### src/rtl/byte_bus_arbiter_pkg.sv
// Shared definitions for the two-requester byte bus arbiter: state encodings,
// bus width and the round-robin pick helper.
package byte_bus_arbiter_pkg;

  localparam int unsigned BUS_W = 8;

  typedef enum logic [1:0] {
    IDLE = 2'b00,
    OWN0 = 2'b01,
    OWN1 = 2'b10
  } arb_state_t;

  // Returns {any_winner, winner}; on a tie the requester other than ptr wins.
  function automatic logic [1:0] arb_pick(input logic r0, input logic r1, input logic ptr);
    logic [1:0] res;
    res = 2'b00;
    if (r0 && r1) begin
      res = {1'b1, ~ptr};
    end else if (r0) begin
      res = 2'b10;
    end else if (r1) begin
      res = 2'b11;
    end
    return res;
  endfunction

endpackage

### src/rtl/mux2_1byte.sv
// Plain 2:1 byte multiplexer used for the shared bus data path.
module mux2_1byte #(
  parameter int unsigned W = 8
) (
  input  logic [W-1:0] d0,
  input  logic [W-1:0] d1,
  input  logic         sel,
  output logic [W-1:0] y
);

  assign y = sel ? d1 : d0;

endmodule

### src/rtl/byte_bus_arbiter.sv
// Round-robin arbiter sharing one byte bus between two requesters, with burst
// hold and an optional per-grant beat limit.
module byte_bus_arbiter
  import byte_bus_arbiter_pkg::*;
#(
  parameter int unsigned MAX_BURST = 8,
  parameter int unsigned DATA_W    = BUS_W
) (
  input  logic              clk,
  input  logic              reset_n,
  input  logic              req0,
  input  logic [DATA_W-1:0] data0,
  input  logic              last0,
  input  logic              req1,
  input  logic [DATA_W-1:0] data1,
  input  logic              last1,
  input  logic              bus_ready,
  output logic              gnt0,
  output logic              gnt1,
  output logic              sel,
  output logic [DATA_W-1:0] bus_data,
  output logic              bus_valid
);

  localparam logic [8:0] LIMIT = 9'(MAX_BURST);

  arb_state_t state_q, state_d;
  logic       sel_q, sel_d;
  logic       ptr_q, ptr_d;
  logic [7:0] cnt_q, cnt_d;
  logic       beat;
  logic       at_limit;
  logic       rearb;
  logic       r0, r1;
  logic [1:0] pick;

  assign gnt0      = (state_q == OWN0);
  assign gnt1      = (state_q == OWN1);
  assign sel       = sel_q;
  assign bus_valid = (gnt0 & req0) | (gnt1 & req1);
  assign beat      = bus_valid & bus_ready;
  assign at_limit  = (LIMIT != '0) && (({1'b0, cnt_q} + 9'd1) == LIMIT);

  mux2_1byte #(
    .W(DATA_W)
  ) u_mux (
    .d0 (data0),
    .d1 (data1),
    .sel(sel_q),
    .y  (bus_data)
  );

  always_ff @(posedge clk) begin
    if (!reset_n) begin
      state_q <= IDLE;
      sel_q   <= 1'b0;
      ptr_q   <= 1'b1;
      cnt_q   <= '0;
    end else begin
      state_q <= state_d;
      sel_q   <= sel_d;
      ptr_q   <= ptr_d;
      cnt_q   <= cnt_d;
    end
  end

  // Release re-runs arbitration in the same cycle so handover has no IDLE bubble;
  // a finished or withdrawn owner is masked out, a limit-hit owner is not.
  always_comb begin
    state_d = state_q;
    sel_d   = sel_q;
    ptr_d   = ptr_q;
    cnt_d   = cnt_q;
    rearb   = 1'b0;
    r0      = req0;
    r1      = req1;
    case (state_q)
      IDLE: rearb = 1'b1;
      OWN0: begin
        if (!req0 || (beat && last0)) begin
          rearb = 1'b1;
          r0    = 1'b0;
        end else if (beat && at_limit) begin
          rearb = 1'b1;
        end else if (beat && (cnt_q != 8'hFF)) begin
          cnt_d = cnt_q + 8'd1;
        end
      end
      OWN1: begin
        if (!req1 || (beat && last1)) begin
          rearb = 1'b1;
          r1    = 1'b0;
        end else if (beat && at_limit) begin
          rearb = 1'b1;
        end else if (beat && (cnt_q != 8'hFF)) begin
          cnt_d = cnt_q + 8'd1;
        end
      end
      default: state_d = IDLE;
    endcase

    pick = arb_pick(r0, r1, ptr_q);
    if (rearb) begin
      if (pick[1]) begin
        state_d = pick[0] ? OWN1 : OWN0;
        sel_d   = pick[0];
        ptr_d   = pick[0];
        cnt_d   = '0;
      end else begin
        state_d = IDLE;
      end
    end
  end

endmodule
### config.mk
export PLATFORM = ihp-sg13g2
export DESIGN_NAME = byte_bus_arbiter
export DESIGN_NICKNAME = d
export VERILOG_FILES = /design/src/rtl/byte_bus_arbiter_pkg.sv /design/src/rtl/mux2_1byte.sv /design/src/rtl/byte_bus_arbiter.sv
export SDC_FILE = /design/constraint.sdc
export NUM_CORES = 1
export LEC_CHECK = 0
export BUFFER_PORTS_ARGS = -buffer_cell sg13g2_buf_4
export CORE_AREA = 20 20 83 86
export DETAILED_ROUTE_END_ITERATION = 10
export DIE_AREA = 0 0 103 106
export PLACE_DENSITY = 0.65
export SETUP_SLACK_MARGIN = 0.5
export SKIP_LAST_GASP = 1
export SLEW_MARGIN = 5
export SYNTH_ARGS = -nofsm -noshare
export SYNTH_HDL_FRONTEND = slang
export SYNTH_HIERARCHICAL = 1
export SYNTH_SLANG_ARGS = --single-unit
### constraint.sdc
create_clock -name clk -period 2.6 [get_ports clk]
set_input_delay 0.52 -clock clk [delete_from_list [all_inputs] [get_ports clk]]
set_output_delay 0.52 -clock clk [all_outputs]
set_load 0.02 [all_outputs]
# Yosys cells after proc, flatten, opt, wreduce, memory -nomap -nowiden
# Index checks and enable logic that the tools add are counted.
# op_classes
n_bitwise	5
n_lt_le_gt_ge	0
n_mul	0
n_mux	23
n_shift	0
n_eq_ne	5
reduce_logical	12
n_div	0
add_sub_neg	2
# op_table
operator	n
$mux 8	7
$pmux 8 s2	1
$mux 2	7
$add 8x1->9 const B	1
$eq 9x4->1 const B	1
$add 8x1->8 const B	1
$ne 8x8->1 const B	1
$mux 1	7
$logic_and 1x1->1	5
$and 1x1->1	3
$pmux 1 s3	1
$reduce_or 3->1	1
$eq 2x1->1 const B	1
$eq 2x2->1 const B	1
$logic_not 1->1	2
$logic_not 2->1	1
$logic_or 1x1->1	2
$ne 2x1->1 const B	1
$reduce_and 2->1	1
$not 1->1	1
$or 1x1->1	1
# totals
reg_bits	12
output_inout_bits	12
romBits	0
wordCells	51
memories	0
latchBits	0
mem_bits_rw	0

# Logic depth before layout (Yosys ltp)
# Gate-level depths: netlist of run 1.
# depth
depth_word	14
depth_mapped	7
ltp_nobuf	6

# By module
# Netlist of run 1, hierarchy kept.
# modules_own_cells
mod	cells_each	n_inst	area_each_um2	seq_area_each_um2
byte_bus_arbiter	100	1	1438.7	587.9
mux2_1byte	9	1	190.5	0.0

# Worst setup path after synthesis of run 1
# Ideal clock, no wire load.
# synth_timing
path_type	in2out
from	in req1
to	out bus_valid
arrival_ns	0.813
path_slack_ns	1.267
path_stages	2
required_ns	2.080
cell_sequence	nor2b_1 -> mux2_1
# synth_via
elab_chain_len	2
# synth_rtl
element	line	source
from (decl)	byte_bus_arbiter.sv:14	input logic req1,
$and 1x1->1	byte_bus_arbiter.sv:40	assign bus_valid = (gnt0 & req0) | (gnt1 & req1);
$or 1x1->1	byte_bus_arbiter.sv:40	
to (decl)	byte_bus_arbiter.sv:22	output logic bus_valid
# No other way between the ends.

# Worst setup path after layout of run 1
# Same ends and word-level chain as after synthesis.

==> reports/results.txt, run 1 <==
Walking the worst path, the cells encountered are buf_4 > nor2b_1 > mux2_1 > buf_4. Primary flip-flop cell chosen by synthesis mapping: sg13g2_dfrbpq_1. Part of the total power dissipated in sequential elements: 0.625.

The portion of netlist area occupied by mux cells came out at 0.1225. The power per cell area is 188.5 mW/mm². The first detailed-routing pass ran for 4 iterations. The logs give 0.99 ns for the arrival time of data at the critical path endpoint and 0 for the initial antenna violation count. The tree built by TritonCTS fans out to 12 sinks.

The run finished with clean final reports. The area share of xor/xnor cells in the synthesized design was 0. The netlist uses 22 different library cells. The area share of the largest cell type after synthesis is 0.3608.

Based on the critical path, the design can be clocked at up to 660.2 MHz. After detailed routing, the number of vias per cell comes to 5.801. The ratio of final minimum period to clock period was 0.5826; the worst clock skew was 0.003167 ns.

Remaining number of nets flagged by the antenna check after routing: 0. The worst-case IR drop observed on VDD is 1740 µV. The most repeated cell in the gate-level netlist after synthesis was sg13g2_dfrbpq_1. The growth of design area from synthesis to finish is 33.18%. From left edge to right edge, the die measures 103 µm. Setup repair after global routing left no endpoint under its margin. The floorplan step set the die height to 106 µm. The sequential-to-total area share from yosys stat was 0.3608; the maximum clock path buffer count was 2. The fraction of power consumed by the clock network came out at 0.151. The compound-gate portion of the synthesized area was 0.1314; the worst slew slack as a fraction of its limit was 0.8396.

For the required time at the worst-slack endpoint, the log shows 2.08 ns. After floorplanning, the core was divided into 16 placement rows. The final estimated routing congestion in global placement came out at 0.5094. The tools report the wire length of the first global-routing pass as 5.450 mm. TritonCTS built the clock tree. For this design the total switching power over the nets is 82.91 µW. The die covers 0.01092 mm². The tools report the via count of the first global-routing pass as 880. The main combinational cell family by area after synthesis was simple AND/OR/NAND/NOR gates.

Antenna diode count: 0. The synthesized-area fraction occupied by and/or/nand/nor cells is 0.3118. Dividing the detail-routed wire length by the instance count gives 22.92 µm.

The logs give 9 for the largest net degree at the start of global routing and 0.001629 mm² for the synthesized area. Number of max-fanout violations in the final report: 0. The total area inside the core boundary comes to 0.003774 mm². Summed over all layers, the routed wires come to 3.576 mm. The worst hold path belongs to the class register to register. For this design the static power due to leakage is 0.1090 µW.

For the post-route worst setup slack, the log shows 1.085 ns. After clock tree synthesis, the repair step resized 0 gates. The Yosys step of the flow raised 4 warnings. Adding up every negative setup slack in the final design gives 0 ns. Summed over all nets, the half-perimeter wirelength after detailed placement is 3.067 mm. Setup violations remaining at the end of the flow were counted as 0.

The post-placement setup slack is 0.9507 ns. The total congestion overflow was 0. For this run, design rule violations remaining after detail routing come to 0.

For the Metal4 wirelength from detailed routing, the log shows 96 µm. The count of buffers added on input and output ports is 34. On the worst path, the slowest cell contributes a delay of 0.15 ns. After the last flow step, the layout net total stands at 181.

STA classifies the critical path startpoint as an input port. The tools report the initial core utilization as 0.4317. The tools report the kind of capture point of the worst setup path as an output port. In this run the clock root is driven by a sg13g2_buf_2.

Clock latency on the worst-skew pair, taken at its later pin, is 0.17 ns. The tools report the H-tree depth as 1. Synthesis produced 109 cells. In the detailed route, the total length drawn on Metal3 is 1.468 mm. At the pin with the least slew margin, the transition time is 0.4022 ns. The most common cell type on the critical path is sg13g2_buf_4.

The total global routing track utilization is 0.04662, and the proportion of layout cells with a drive suffix above 1 is 0.2436. The count of endpoints failing hold in the final timing report was 0. The switching share of power came out at 0.2027.

The highest fanout seen on the critical path was 3. The number of max-cap violations was 0. For this design, the slowest cell found on the critical path is sg13g2_nor2b_1. The worst path needs 1.515 ns of the cycle, external delays included. The detailed router placed 905 vias in this run. The number of buffers inserted during clock tree synthesis came out at 3.

Counting flops and latches in the post-synthesis netlist gives 12. After synthesis, the cell types taking the most area are sg13g2_dfrbpq_1 (36%), sg13g2_mux2_1 (12%), sg13g2_a21oi_1 (5.6%). The combinational share of power was 0.224. The buffer count from post-CTS setup fixing is 0, and the initial detailed-routing violation count is 102. The logs give 35 for the number of ports placed on the die boundary and 0 for the quantity of hold-fixing buffers added after cts. Type of the setup path with the least slack: input port to output port. The logs give 0 for the number of max-slew violations in the final report and 0 for the number of well taps.

The total internal power is 326.1 µW. The largest total area in the synthesized netlist belongs to sg13g2_dfrbpq_1. After clock tree synthesis, the clock-pin slew on the worst setup and hold paths is 0.07 ns. A synthesized cell averages 14.95 µm².

After synthesis, the most frequently instantiated cells are sg13g2_dfrbpq_1 (12), sg13g2_mux2_1 (11), sg13g2_nor2_1 (11). In the final routing, the length of wire on Metal2 measures 2.011 mm.
## power by group through the flow
| stage | sequential [µW] | combinational, µW | clock, µW |
|---|---|---|---|
| detailed placement | 261 | 92.1 | 0 |
| global placement | 261 | 91.1 | 0 |
| CTS | 255 | 92.6 | 67.5 |
| floorplan | 261 | 51.6 | 0 |
| global route | 255 | 98.5 | 75.5 |
| finish | 256 | 91.5 | 61.9 |
## cell type report
class,instances,area (µm²)
Tie cell,12,87.09
Clock buffer,3,27.22
Multi-Input combinational cell,86,921.7
Fill cell,229,1604
Inverter,7,38.10
Timing Repair Buffer,36,508.0
Sequential cell,12,587.9
## stage by stage
step | hold WS, ns | total power [µW] | utilization | cell area (µm²) | instances
6_report | 0.3157 | 409.1 | 0.5750 | 2170 | 156
5_1_grt | 0.3593 | 428.8 | 0.5750 | 2170 | 156
3_5_place_dp | 0.2971 | 352.9 | 0.5678 | 2143 | 153
4_1_cts | 0.3216 | 415.3 | 0.5750 | 2170 | 156
2_1_floorplan | 0.2782 | 312.8 | - | 1709 | 120
3_3_place_gp | 0.3021 | 352.0 | 0.5678 | 2143 | 153
## cell families (layout without fill, tap and decap cells)
| group | count (synthesis) | after routing |
|---|---|---|
| AOI/OAI and AO/OA | 22 | 22 |
| buffers and inverters | 10 | 46 |
| DFF | 12 | 12 |
| muxes | 11 | 11 |
| other | 1 | 12 |
| and+or+nand+nor | 53 | 53 |
## flip-flops by register name, summed over array words and instances (netlist names)
register / count
cnt_q: 8
ptr_q: 1
sel: 1
state_q: 2
## layout by cell type, fill, tap and decap left out
master,count
sg13g2_and4_1,2
sg13g2_nand2b_1,3
sg13g2_and2_1,5
sg13g2_a21oi_1,10
sg13g2_o21ai_1,7
sg13g2_mux2_1,11
sg13g2_a21o_1,3
sg13g2_nor4_2,1
sg13g2_nand2_1,4
sg13g2_a22oi_1,2
sg13g2_nor2_1,11
sg13g2_buf_1,2
sg13g2_nand4_1,3
sg13g2_buf_2,3
sg13g2_nand3_1,6
sg13g2_nor3_1,7
sg13g2_nor2b_1,4
sg13g2_inv_1,7
sg13g2_buf_4,34
sg13g2_tiehi,12
sg13g2_or3_1,2
sg13g2_and3_1,5
sg13g2_dfrbpq_1,12
## worst max-delay path: cells and delay by family
family,cells,cell delay [ns]
buffers and inverters,2,0.18
AND/OR/NAND/NOR,1,0.15
multiplexers,1,0.14
## worst paths after layout
path | from | end | slack [ns] | depth (start not counted)
setup / recovery | req1 | bus_valid | 1.09 | 4
hold / removal | cnt_q[1] | cnt_q[1] | 0.32 | 2
setup reg to reg | cnt_q[4] | cnt_q[6] | 1.18 | 5
hold reg to reg | cnt_q[1] | cnt_q[1] | 0.32 | 2
## routing by layer
metal	part of all wire	GRT usage	up-vias
Metal5	0	0	-
Metal2	0.56	0.1241	408
Metal4	0.027	0	0
Metal1	-	-	478
Metal3	0.41	0.07044	19
No activity file was read; power rests on OpenSTA's default activity.
==> inputs of run 2 (changes only) <==
==> constraint.sdc (replaced) <==
create_clock -name clk -period 1.6 [get_ports clk]
set_input_delay 0.32 -clock clk [delete_from_list [all_inputs] [get_ports clk]]
set_output_delay 0.32 -clock clk [all_outputs]
set_load 0.02 [all_outputs]
==> run 2 against run 1 <==
Via count grew 18%. Die area stayed put. Core utilization up 9.5 points. Worst setup slack worse by 0.58 ns. Sequential power grew 64%. Hold slack lost 0.0015 ns. Combinational power grew 98%. Largest cell class unchanged. Largest power group unchanged.
==> reports/results.txt, run 2 (synthesized netlist as in run 1, its figures left out) <==
The run finished with clean final reports. The total global routing track utilization is 0.05327 (+0.006647). The detailed-placement wirelength estimate was 3.191 mm (+4.0%); the number of nets in the finished design was 211 (+17%). Among all stages on the critical path, the largest delay is contributed by sg13g2_dfrbpq_2. Startpoint type of the worst setup path: a register. The final estimated routing congestion in global placement came out at 0.5089 (about the same).

The tools report the number of buffers inserted during clock tree synthesis as 3 (unchanged). The remaining number of nets flagged by the antenna check after routing is 0 (unchanged), and the fraction of power consumed by the clock network is 0.140 (-0.011). The die width was 103 µm (unchanged); the wire length after detailed routing was 4.380 mm (+22%). The number of buffers and inverters on the critical path was 1 (-1). The run gives 995 (+13%) as the via count of the first global-routing pass. In the layout the commonest cells are sg13g2_buf_4 (34), sg13g2_buf_1 (26), sg13g2_tiehi (12).

The tools report the number of iterations in the first detailed-routing pass as 4 (unchanged). The total of fill cells in the finished design was 191 (-17%); the number of max-slew violations in the final report was 0 (unchanged). The switching share of power is 0.2059 (+0.003212). The post-route core utilization was 0.6702 (+0.09519); the sequential cell area in the final layout was 606.0 µm² (+3.1%). For the arrival time of data at the critical path endpoint, the log shows 1.14 ns (+0.15 ns).

The library cell used most frequently in the layout, excluding fill and tap cells, is sg13g2_buf_4. The path category of the worst min-delay check was register to register. The count of endpoints failing hold in the final timing report came out at 0 (unchanged). The post-layout instance area was 0.002529 mm² (+17%); the total congestion overflow was 0 (unchanged). The port buffer count works out to 34 (unchanged).

The post-route setup TNS was 0 ns (unchanged); the flip-flop count of the largest register, all copies and words added was 8 (unchanged). The number of max-fanout violations in the final report came out at 0 (unchanged). For the worst slew slack as a fraction of its limit, the log shows 0.9380 (+0.09839). The total number of clock tree sinks is 12 (unchanged). For the part of the total power dissipated in sequential elements, the log shows 0.601 (-0.024). The run gives 6.357 mm (+17%) as the wire length of the first global-routing pass.

The transition time of the tightest slew-check pin works out to 0.1555 ns (-0.2467 ns). The worst clock skew came out at 0.006524 ns (+0.003357 ns). The kind of cell with the highest combined delay on the critical path was simple AND/OR/NAND/NOR gates. For the initial core utilization, the log shows 0.4317 (unchanged). More flip-flops sit in one register than any other, and that register is cnt_q. The highest fanout seen on the critical path is 4 (+1), and the H-tree depth is 1 (unchanged). Compared with the post-synthesis result, the final layout area differs by 55.23%. The maximum VDD drop came out at 2034 µV (+17%). The run gives 0 (unchanged) as the DRC violation count after routing. The total power consumption of the routed design was 697.1 µW (+70%). The run gives 143.5 µW (+73%) as the power dissipated by switching net loads.

The standby leakage power is 0.09589 µW (-12%), and the wire length per cell after detailed routing is 23.55 µm (+2.7%). The type of the setup path with the least slack is register to register. The initial detailed-routing violation count came out at 101 (-0.98%). For the area of the multi-input gates, the log shows 990.7 µm² (+7.5%). The run gives 0.002150 mm² (+0.34%) as the instance area at placement.

Setup repair after global routing could not meet its margin everywhere. STA classifies the critical path endpoint as a register. The die extent in y was 106 µm (unchanged). The ratio of final minimum period to clock period works out to 0.6835.

In the final layout, the registers with the most flip-flops are cnt_q (8), state_q (2). The placed instance count was 154 (+0.65%); the initial antenna violation count was 0 (unchanged). The insertion delay to the later sink of the worst-skew pair was 0.17 ns (about the same). The power per cell area works out to 275.6 mW/mm² (+46%). The required time at the worst-slack endpoint came out at 1.65 ns (-0.43 ns). The logs give 9 (unchanged) for the largest net degree at the start of global routing and 0.01092 mm² (unchanged) for the floorplan die area. The run gives 2 (unchanged) as the maximum clock path buffer count. The combinational share of power is 0.259 (+0.035). The placeable core region was 0.003774 mm² (unchanged); the antenna diode count was 0 (unchanged).

The proportion of layout cells with a drive suffix above 1 is 0.3710 (+0.1274), and the number of cell rows is 16 (unchanged). TritonCTS built the clock tree. The longest individual stage delay on the worst path works out to 0.21 ns (+0.06 ns). The CTS clock-pin slew for the worst setup and hold paths is 0.07 ns (about the same), and the per-cell via count in the routed design is 5.753 (-0.84%).

For the total internal power, the log shows 553.5 µW (+70%). The logs give 1070 (+18%) for the number of vias in the routed layout and 0 (unchanged) for the number of well taps. The minimum clock period after layout works out to 1.094 ns. The number of max-cap violations is 0 (unchanged), and the maximum frequency from static timing analysis is 914.4 MHz. The number of ports placed on the die boundary came out at 35 (unchanged).

The clock tree root buffer cell is sg13g2_buf_2. The tools report the number of failing setup endpoints in the final timing report as 0 (unchanged). Traced cell by cell, the critical path runs through and3_2 > and4_1 > o21ai_1 > buf_1 > or3_1 > a21oi_2. The filler-free cell count of the finished design is 186 (+19%).
[run 2: cell types whose count changed in the layout (fill, tap and decap cells not counted), moves of 4 or more]
cell             delta
sg13g2_buf_1       +24
sg13g2_dfrbpq_1    -10
sg13g2_dfrbpq_2    +10
sg13g2_nor3_1       -4
sg13g2_nor3_2       +4
[run 2: final cells by class]
type	instances	share of cell area
clock buffers	3	0.01076
multi-input cells	86	0.3917
flip-flops and latches	12	0.2396
repair buffers	66	0.3085
tie cells	12	0.03443
inverters	7	0.01506
[run 2: routing by layer]
metal | vias up | wire [µm] | GRT usage
Metal5 | - | 0 | 0
Metal4 | 0 | 276 | 0.006437
Metal3 | 54 | 1604 | 0.07538
Metal2 | 476 | 2499 | 0.1425
Metal1 | 540 | - | -
[run 2: power groups by stage]
stage                     Combinational [µW]  Clock [µW]  Sequential [µW]
after detailed placement                 150           0              424
after global placement                   148           0              424
after CTS                                162         103              418
final                                    181        97.6              419
after global routing                     193         114              418
after floorplan                         83.8           0              424
[run 2: tightest hold or removal path: cells and delay by family, from the launching register on]
family             cells  cell delay (ns)
AOI/OAI and AO/OA      1             0.05
DFF                    1             0.21
and+or+nand+nor        1             0.04
[run 2: metrics by stage]
| step | hold slack [ns] | worst slack, ns |
|---|---|---|
| after floorplan | 0.2782 | 0.5196 |
| after global placement | 0.3029 | 0.2913 |
| after detailed placement | 0.3044 | 0.1891 |
| after CTS | 0.3254 | 0.5015 |
| after global routing | 0.3323 | 0.4449 |
| final | 0.3142 | 0.5064 |
[run 2: final timing paths]
path / slack [ns] / start / cells past startpoint / endpoint
min reg2reg: 0.31 / cnt_q[1] / 2 / cnt_q[1]
min: 0.31 / cnt_q[1] / 2 / cnt_q[1]
max: 0.51 / cnt_q[1] / 6 / sel
max reg2reg: 0.51 / cnt_q[1] / 6 / sel
[run 2: repair_timing]
item,CTS,global route
gates resized for setup,16,18
setup endpoints to repair,20,13
gates cloned,0,0
setup buffers,9,20
hold buffers,0,0
pin swaps,5,18
==> inputs of run 3 (changes only) <==
--- a/config.mk
+++ b/config.mk
@@ -9,7 +9,7 @@
 export CORE_AREA = 20 20 83 86
 export DETAILED_ROUTE_END_ITERATION = 10
 export DIE_AREA = 0 0 103 106
-export PLACE_DENSITY = 0.65
+export PLACE_DENSITY = 0.67
 export SETUP_SLACK_MARGIN = 0.5
 export SKIP_LAST_GASP = 1
 export SLEW_MARGIN = 5
==> constraint.sdc (replaced) <==
create_clock -name clk -period 1 [get_ports clk]
set_input_delay 0.2 -clock clk [delete_from_list [all_inputs] [get_ports clk]]
set_output_delay 0.2 -clock clk [all_outputs]
set_load 0.02 [all_outputs]
==> run 3 against run 2 <==
The flow now finishes with violations (setup timing). Register-to-register slack worse by 0.59 ns. Non-clock buffer count rose by 9. Clock power is 85% higher. Fmax is 0.77% higher. Worst setup slack got worse by 0.59 ns. Critical path type unchanged. Largest power group unchanged.
==> reports/results.txt, run 3 (synthesized netlist as in run 1, its figures left out) <==
The run finished, with violations left. The checks that failed: setup timing. The post-route worst setup slack is -0.08523 ns (-0.5917 ns). The logic depth of the worst path, buffers included was 6 (unchanged); the port buffer count was 34 (unchanged). The total of fill cells in the finished design is 178 (-6.8%), and the detailed-placement wirelength estimate is 3.375 mm (+5.8%). The path category of the worst min-delay check was input port to register. The count of endpoints failing hold in the final timing report was 0 (unchanged). The longest individual stage delay on the worst path came out at 0.21 ns (about the same).

The launch point of the worst path is cnt_q[3]. The via count of the first global-routing pass is 1046 (+5.1%), and the flip-flop count of the largest register, all copies and words added is 8 (unchanged). The per-cell via count in the routed design is 5.332 (-7.3%). Sequential cell area in the final layout: 596.9 µm² (-1.5%). The area of the multi-input gates came out at 0.001007 mm² (+1.6%). Wire length per cell after detailed routing: 21.84 µm (-7.3%). The run gives 0.5777 (+14%) as the final estimated routing congestion in global placement.

The number of ports placed on the die boundary came out at 35 (unchanged). The maximum clock path buffer count came out at 2 (unchanged). Grouping stages by cell kind, the critical path spends the most delay in simple AND/OR/NAND/NOR gates. The maximum frequency from static timing analysis was 921.5 MHz (+0.77%). The post-placement setup slack was -0.08819 ns (-0.2773 ns); the number of buffers and inverters on the critical path was 1 (unchanged). The startpoint type of the worst setup path was a register.

Walking the worst path, the cells encountered are nor4_2 > and4_1 > o21ai_1 > buf_2 > or3_1 > a21oi_1. The total number of clock tree sinks came out at 12 (unchanged). The worst clock skew is 0.004256 ns (-0.002268 ns), and the required time at the worst-slack endpoint is 1.05 ns (-0.60 ns). The tools report the number of max-fanout violations in the final report as 0 (unchanged). The endpoint identified for the worst register-to-register timing path is state_q[1].

The DRC violation count after routing was 0 (unchanged); the worst slew slack as a fraction of its limit was 0.9017 (-0.03631). The number of max-cap violations is 0 (unchanged). The number of buffers inserted during clock tree synthesis is 3 (unchanged).

The minimum clock period after layout came out at 1.085 ns (-0.008331 ns). The tools report the number of iterations in the first detailed-routing pass as 4 (unchanged). STA classifies the critical path endpoint as a register. H-tree depth: 1 (unchanged). The highest fanout seen on the critical path was 4 (unchanged). The die width came out at 103 µm (unchanged).

The proportion of layout cells with a drive suffix above 1 was 0.3980 (+0.02699); the number of failing setup endpoints in the final timing report was 12 (+12). Endpoint of the worst setup timing path: state_q[1]. The power per cell area came out at 438.4 mW/mm² (+59%).

The initial core utilization came out at 0.4317 (unchanged). The type of the setup path with the least slack is register to register. The number of vias in the routed layout was 1045 (-2.3%). The logs give 39 (-61%) for the initial detailed-routing violation count and 0 (unchanged) for the number of well taps. The wire length after detailed routing came out at 4.280 mm (-2.3%). The total global routing track utilization was 0.05481 (+0.001541); the worst hold slack across all endpoints was 0.2264 ns (-0.08779 ns). The number of nets in the finished design came out at 220 (+4.3%). The growth of design area from synthesis to finish works out to 66.15%.

The logs give 0 (unchanged) for the antenna diode count and 0 (unchanged) for the number of max-slew violations in the final report. The tree is rooted in a sg13g2_buf_2. Remaining number of nets flagged by the antenna check after routing: 0 (unchanged). The library cell used most frequently in the layout, excluding fill and tap cells, is sg13g2_buf_1. The maximum VDD drop is 5068 µV (+150%). The run gives 0.17 ns (about the same) as the insertion delay to the later sink of the worst-skew pair.

Ranked by flip-flop count, first place goes to cnt_q. TritonCTS built the clock tree. The worst flop-to-flop path startpoint was cnt_q[3]. The standby leakage power was 0.09025 µW (-5.9%); the floorplan die area was 0.01092 mm² (unchanged). The master of the slowest instance on the critical path was sg13g2_dfrbpq_2. The initial antenna violation count came out at 0 (unchanged). In the layout the commonest cells are sg13g2_buf_1 (30), sg13g2_buf_4 (28), sg13g2_tiehi (12). The worst reg-to-reg path cell count works out to 6 (unchanged). The wire length of the first global-routing pass was 6.645 mm (+4.5%); the quantity of hold-fixing buffers added after cts was 0 (unchanged). Setup repair after global routing could not meet its margin everywhere.

The CTS clock-pin slew for the worst setup and hold paths is 0.08 ns (about the same). The die extent in y is 106 µm (unchanged), and the ratio of final minimum period to clock period is 1.085 (+0.4018). The run gives 9 (unchanged) as the largest net degree at the start of global routing. The logs give 16 (unchanged) for the number of cell rows and 1.13 ns (about the same) for the arrival time of data at the critical path endpoint. The largest registers in the layout are cnt_q (8), state_q (2). The total congestion overflow came out at 0 (unchanged). The placeable core region is 0.003774 mm² (unchanged), and the transition time of the tightest slew-check pin is 0.2465 ns (+0.09104 ns). The run gives -0.09 ns (-0.59 ns) as the slack of the worst reg-to-reg path.
==> run 3: final cells by class <==
class	count	share of cell area
Multi-Input combinational cell	86	0.3720
Timing Repair Buffer	75	0.3472
Sequential cell	12	0.2205
Tie cell	12	0.03217
Inverter	7	0.01542
Clock buffer	4	0.01273
==> run 3: stage by stage <==
stage / util / setup TNS (ns) / cell area (µm²) / power [µW] / cells
detailed placement: 0.6361 / -0.7507 / 2400 / 948.1 / 182
finish: 0.7173 / -0.7180 / 2707 / 1187 / 196
floorplan: - / -0.3485 / 1749 / 827.5 / 120
CTS: 0.6909 / -0.8894 / 2607 / 1163 / 191
global route: 0.7173 / -1.633 / 2707 / 1226 / 196
global placement: 0.6361 / -0.5590 / 2400 / 942.5 / 182
==> run 3: worst min path at each step <==
stage                  start  cells past startpoint          to  slack [ns]
detailed placement       sel                      2         sel        0.31
finish               reset_n                      3         sel        0.23
CTS                  reset_n                      3         sel        0.22
floorplan           cnt_q[1]                      2    cnt_q[1]        0.28
global route         reset_n                      3  state_q[1]        0.23
global placement         sel                      2         sel        0.31
==> run 3: metal layers <==
layer   up-vias  wire length [µm]  GRT usage
Metal1      559                 -          -
Metal2      467              2382     0.1508
Metal3       19              1799    0.07933
Metal4        0                99          0
Metal5        -                 0          0
==> run 3: repair_timing <==
| item | CTS | global route |
|---|---|---|
| endpoints found under the setup margin | 24 | 24 |
| resized for setup | 20 | 10 |
| pin swaps | 10 | 1 |
| setup buffers | 5 | 5 |
==> run 3: worst register-to-register path: stages, from the launching register on <==
cell,delay (ns)
sg13g2_dfrbpq_2,0.21
sg13g2_nor4_2,0.15
sg13g2_and4_1,0.18
sg13g2_o21ai_1,0.08
sg13g2_buf_2,0.10
sg13g2_or3_1,0.15
sg13g2_a21oi_1,0.08
==> run 3: power by group <==
| group | switching, µW | internal, µW |
|---|---|---|
| combinational | 131 | 206 |
| clock | 109 | 71.5 |
| sequential | 10.8 | 659 |
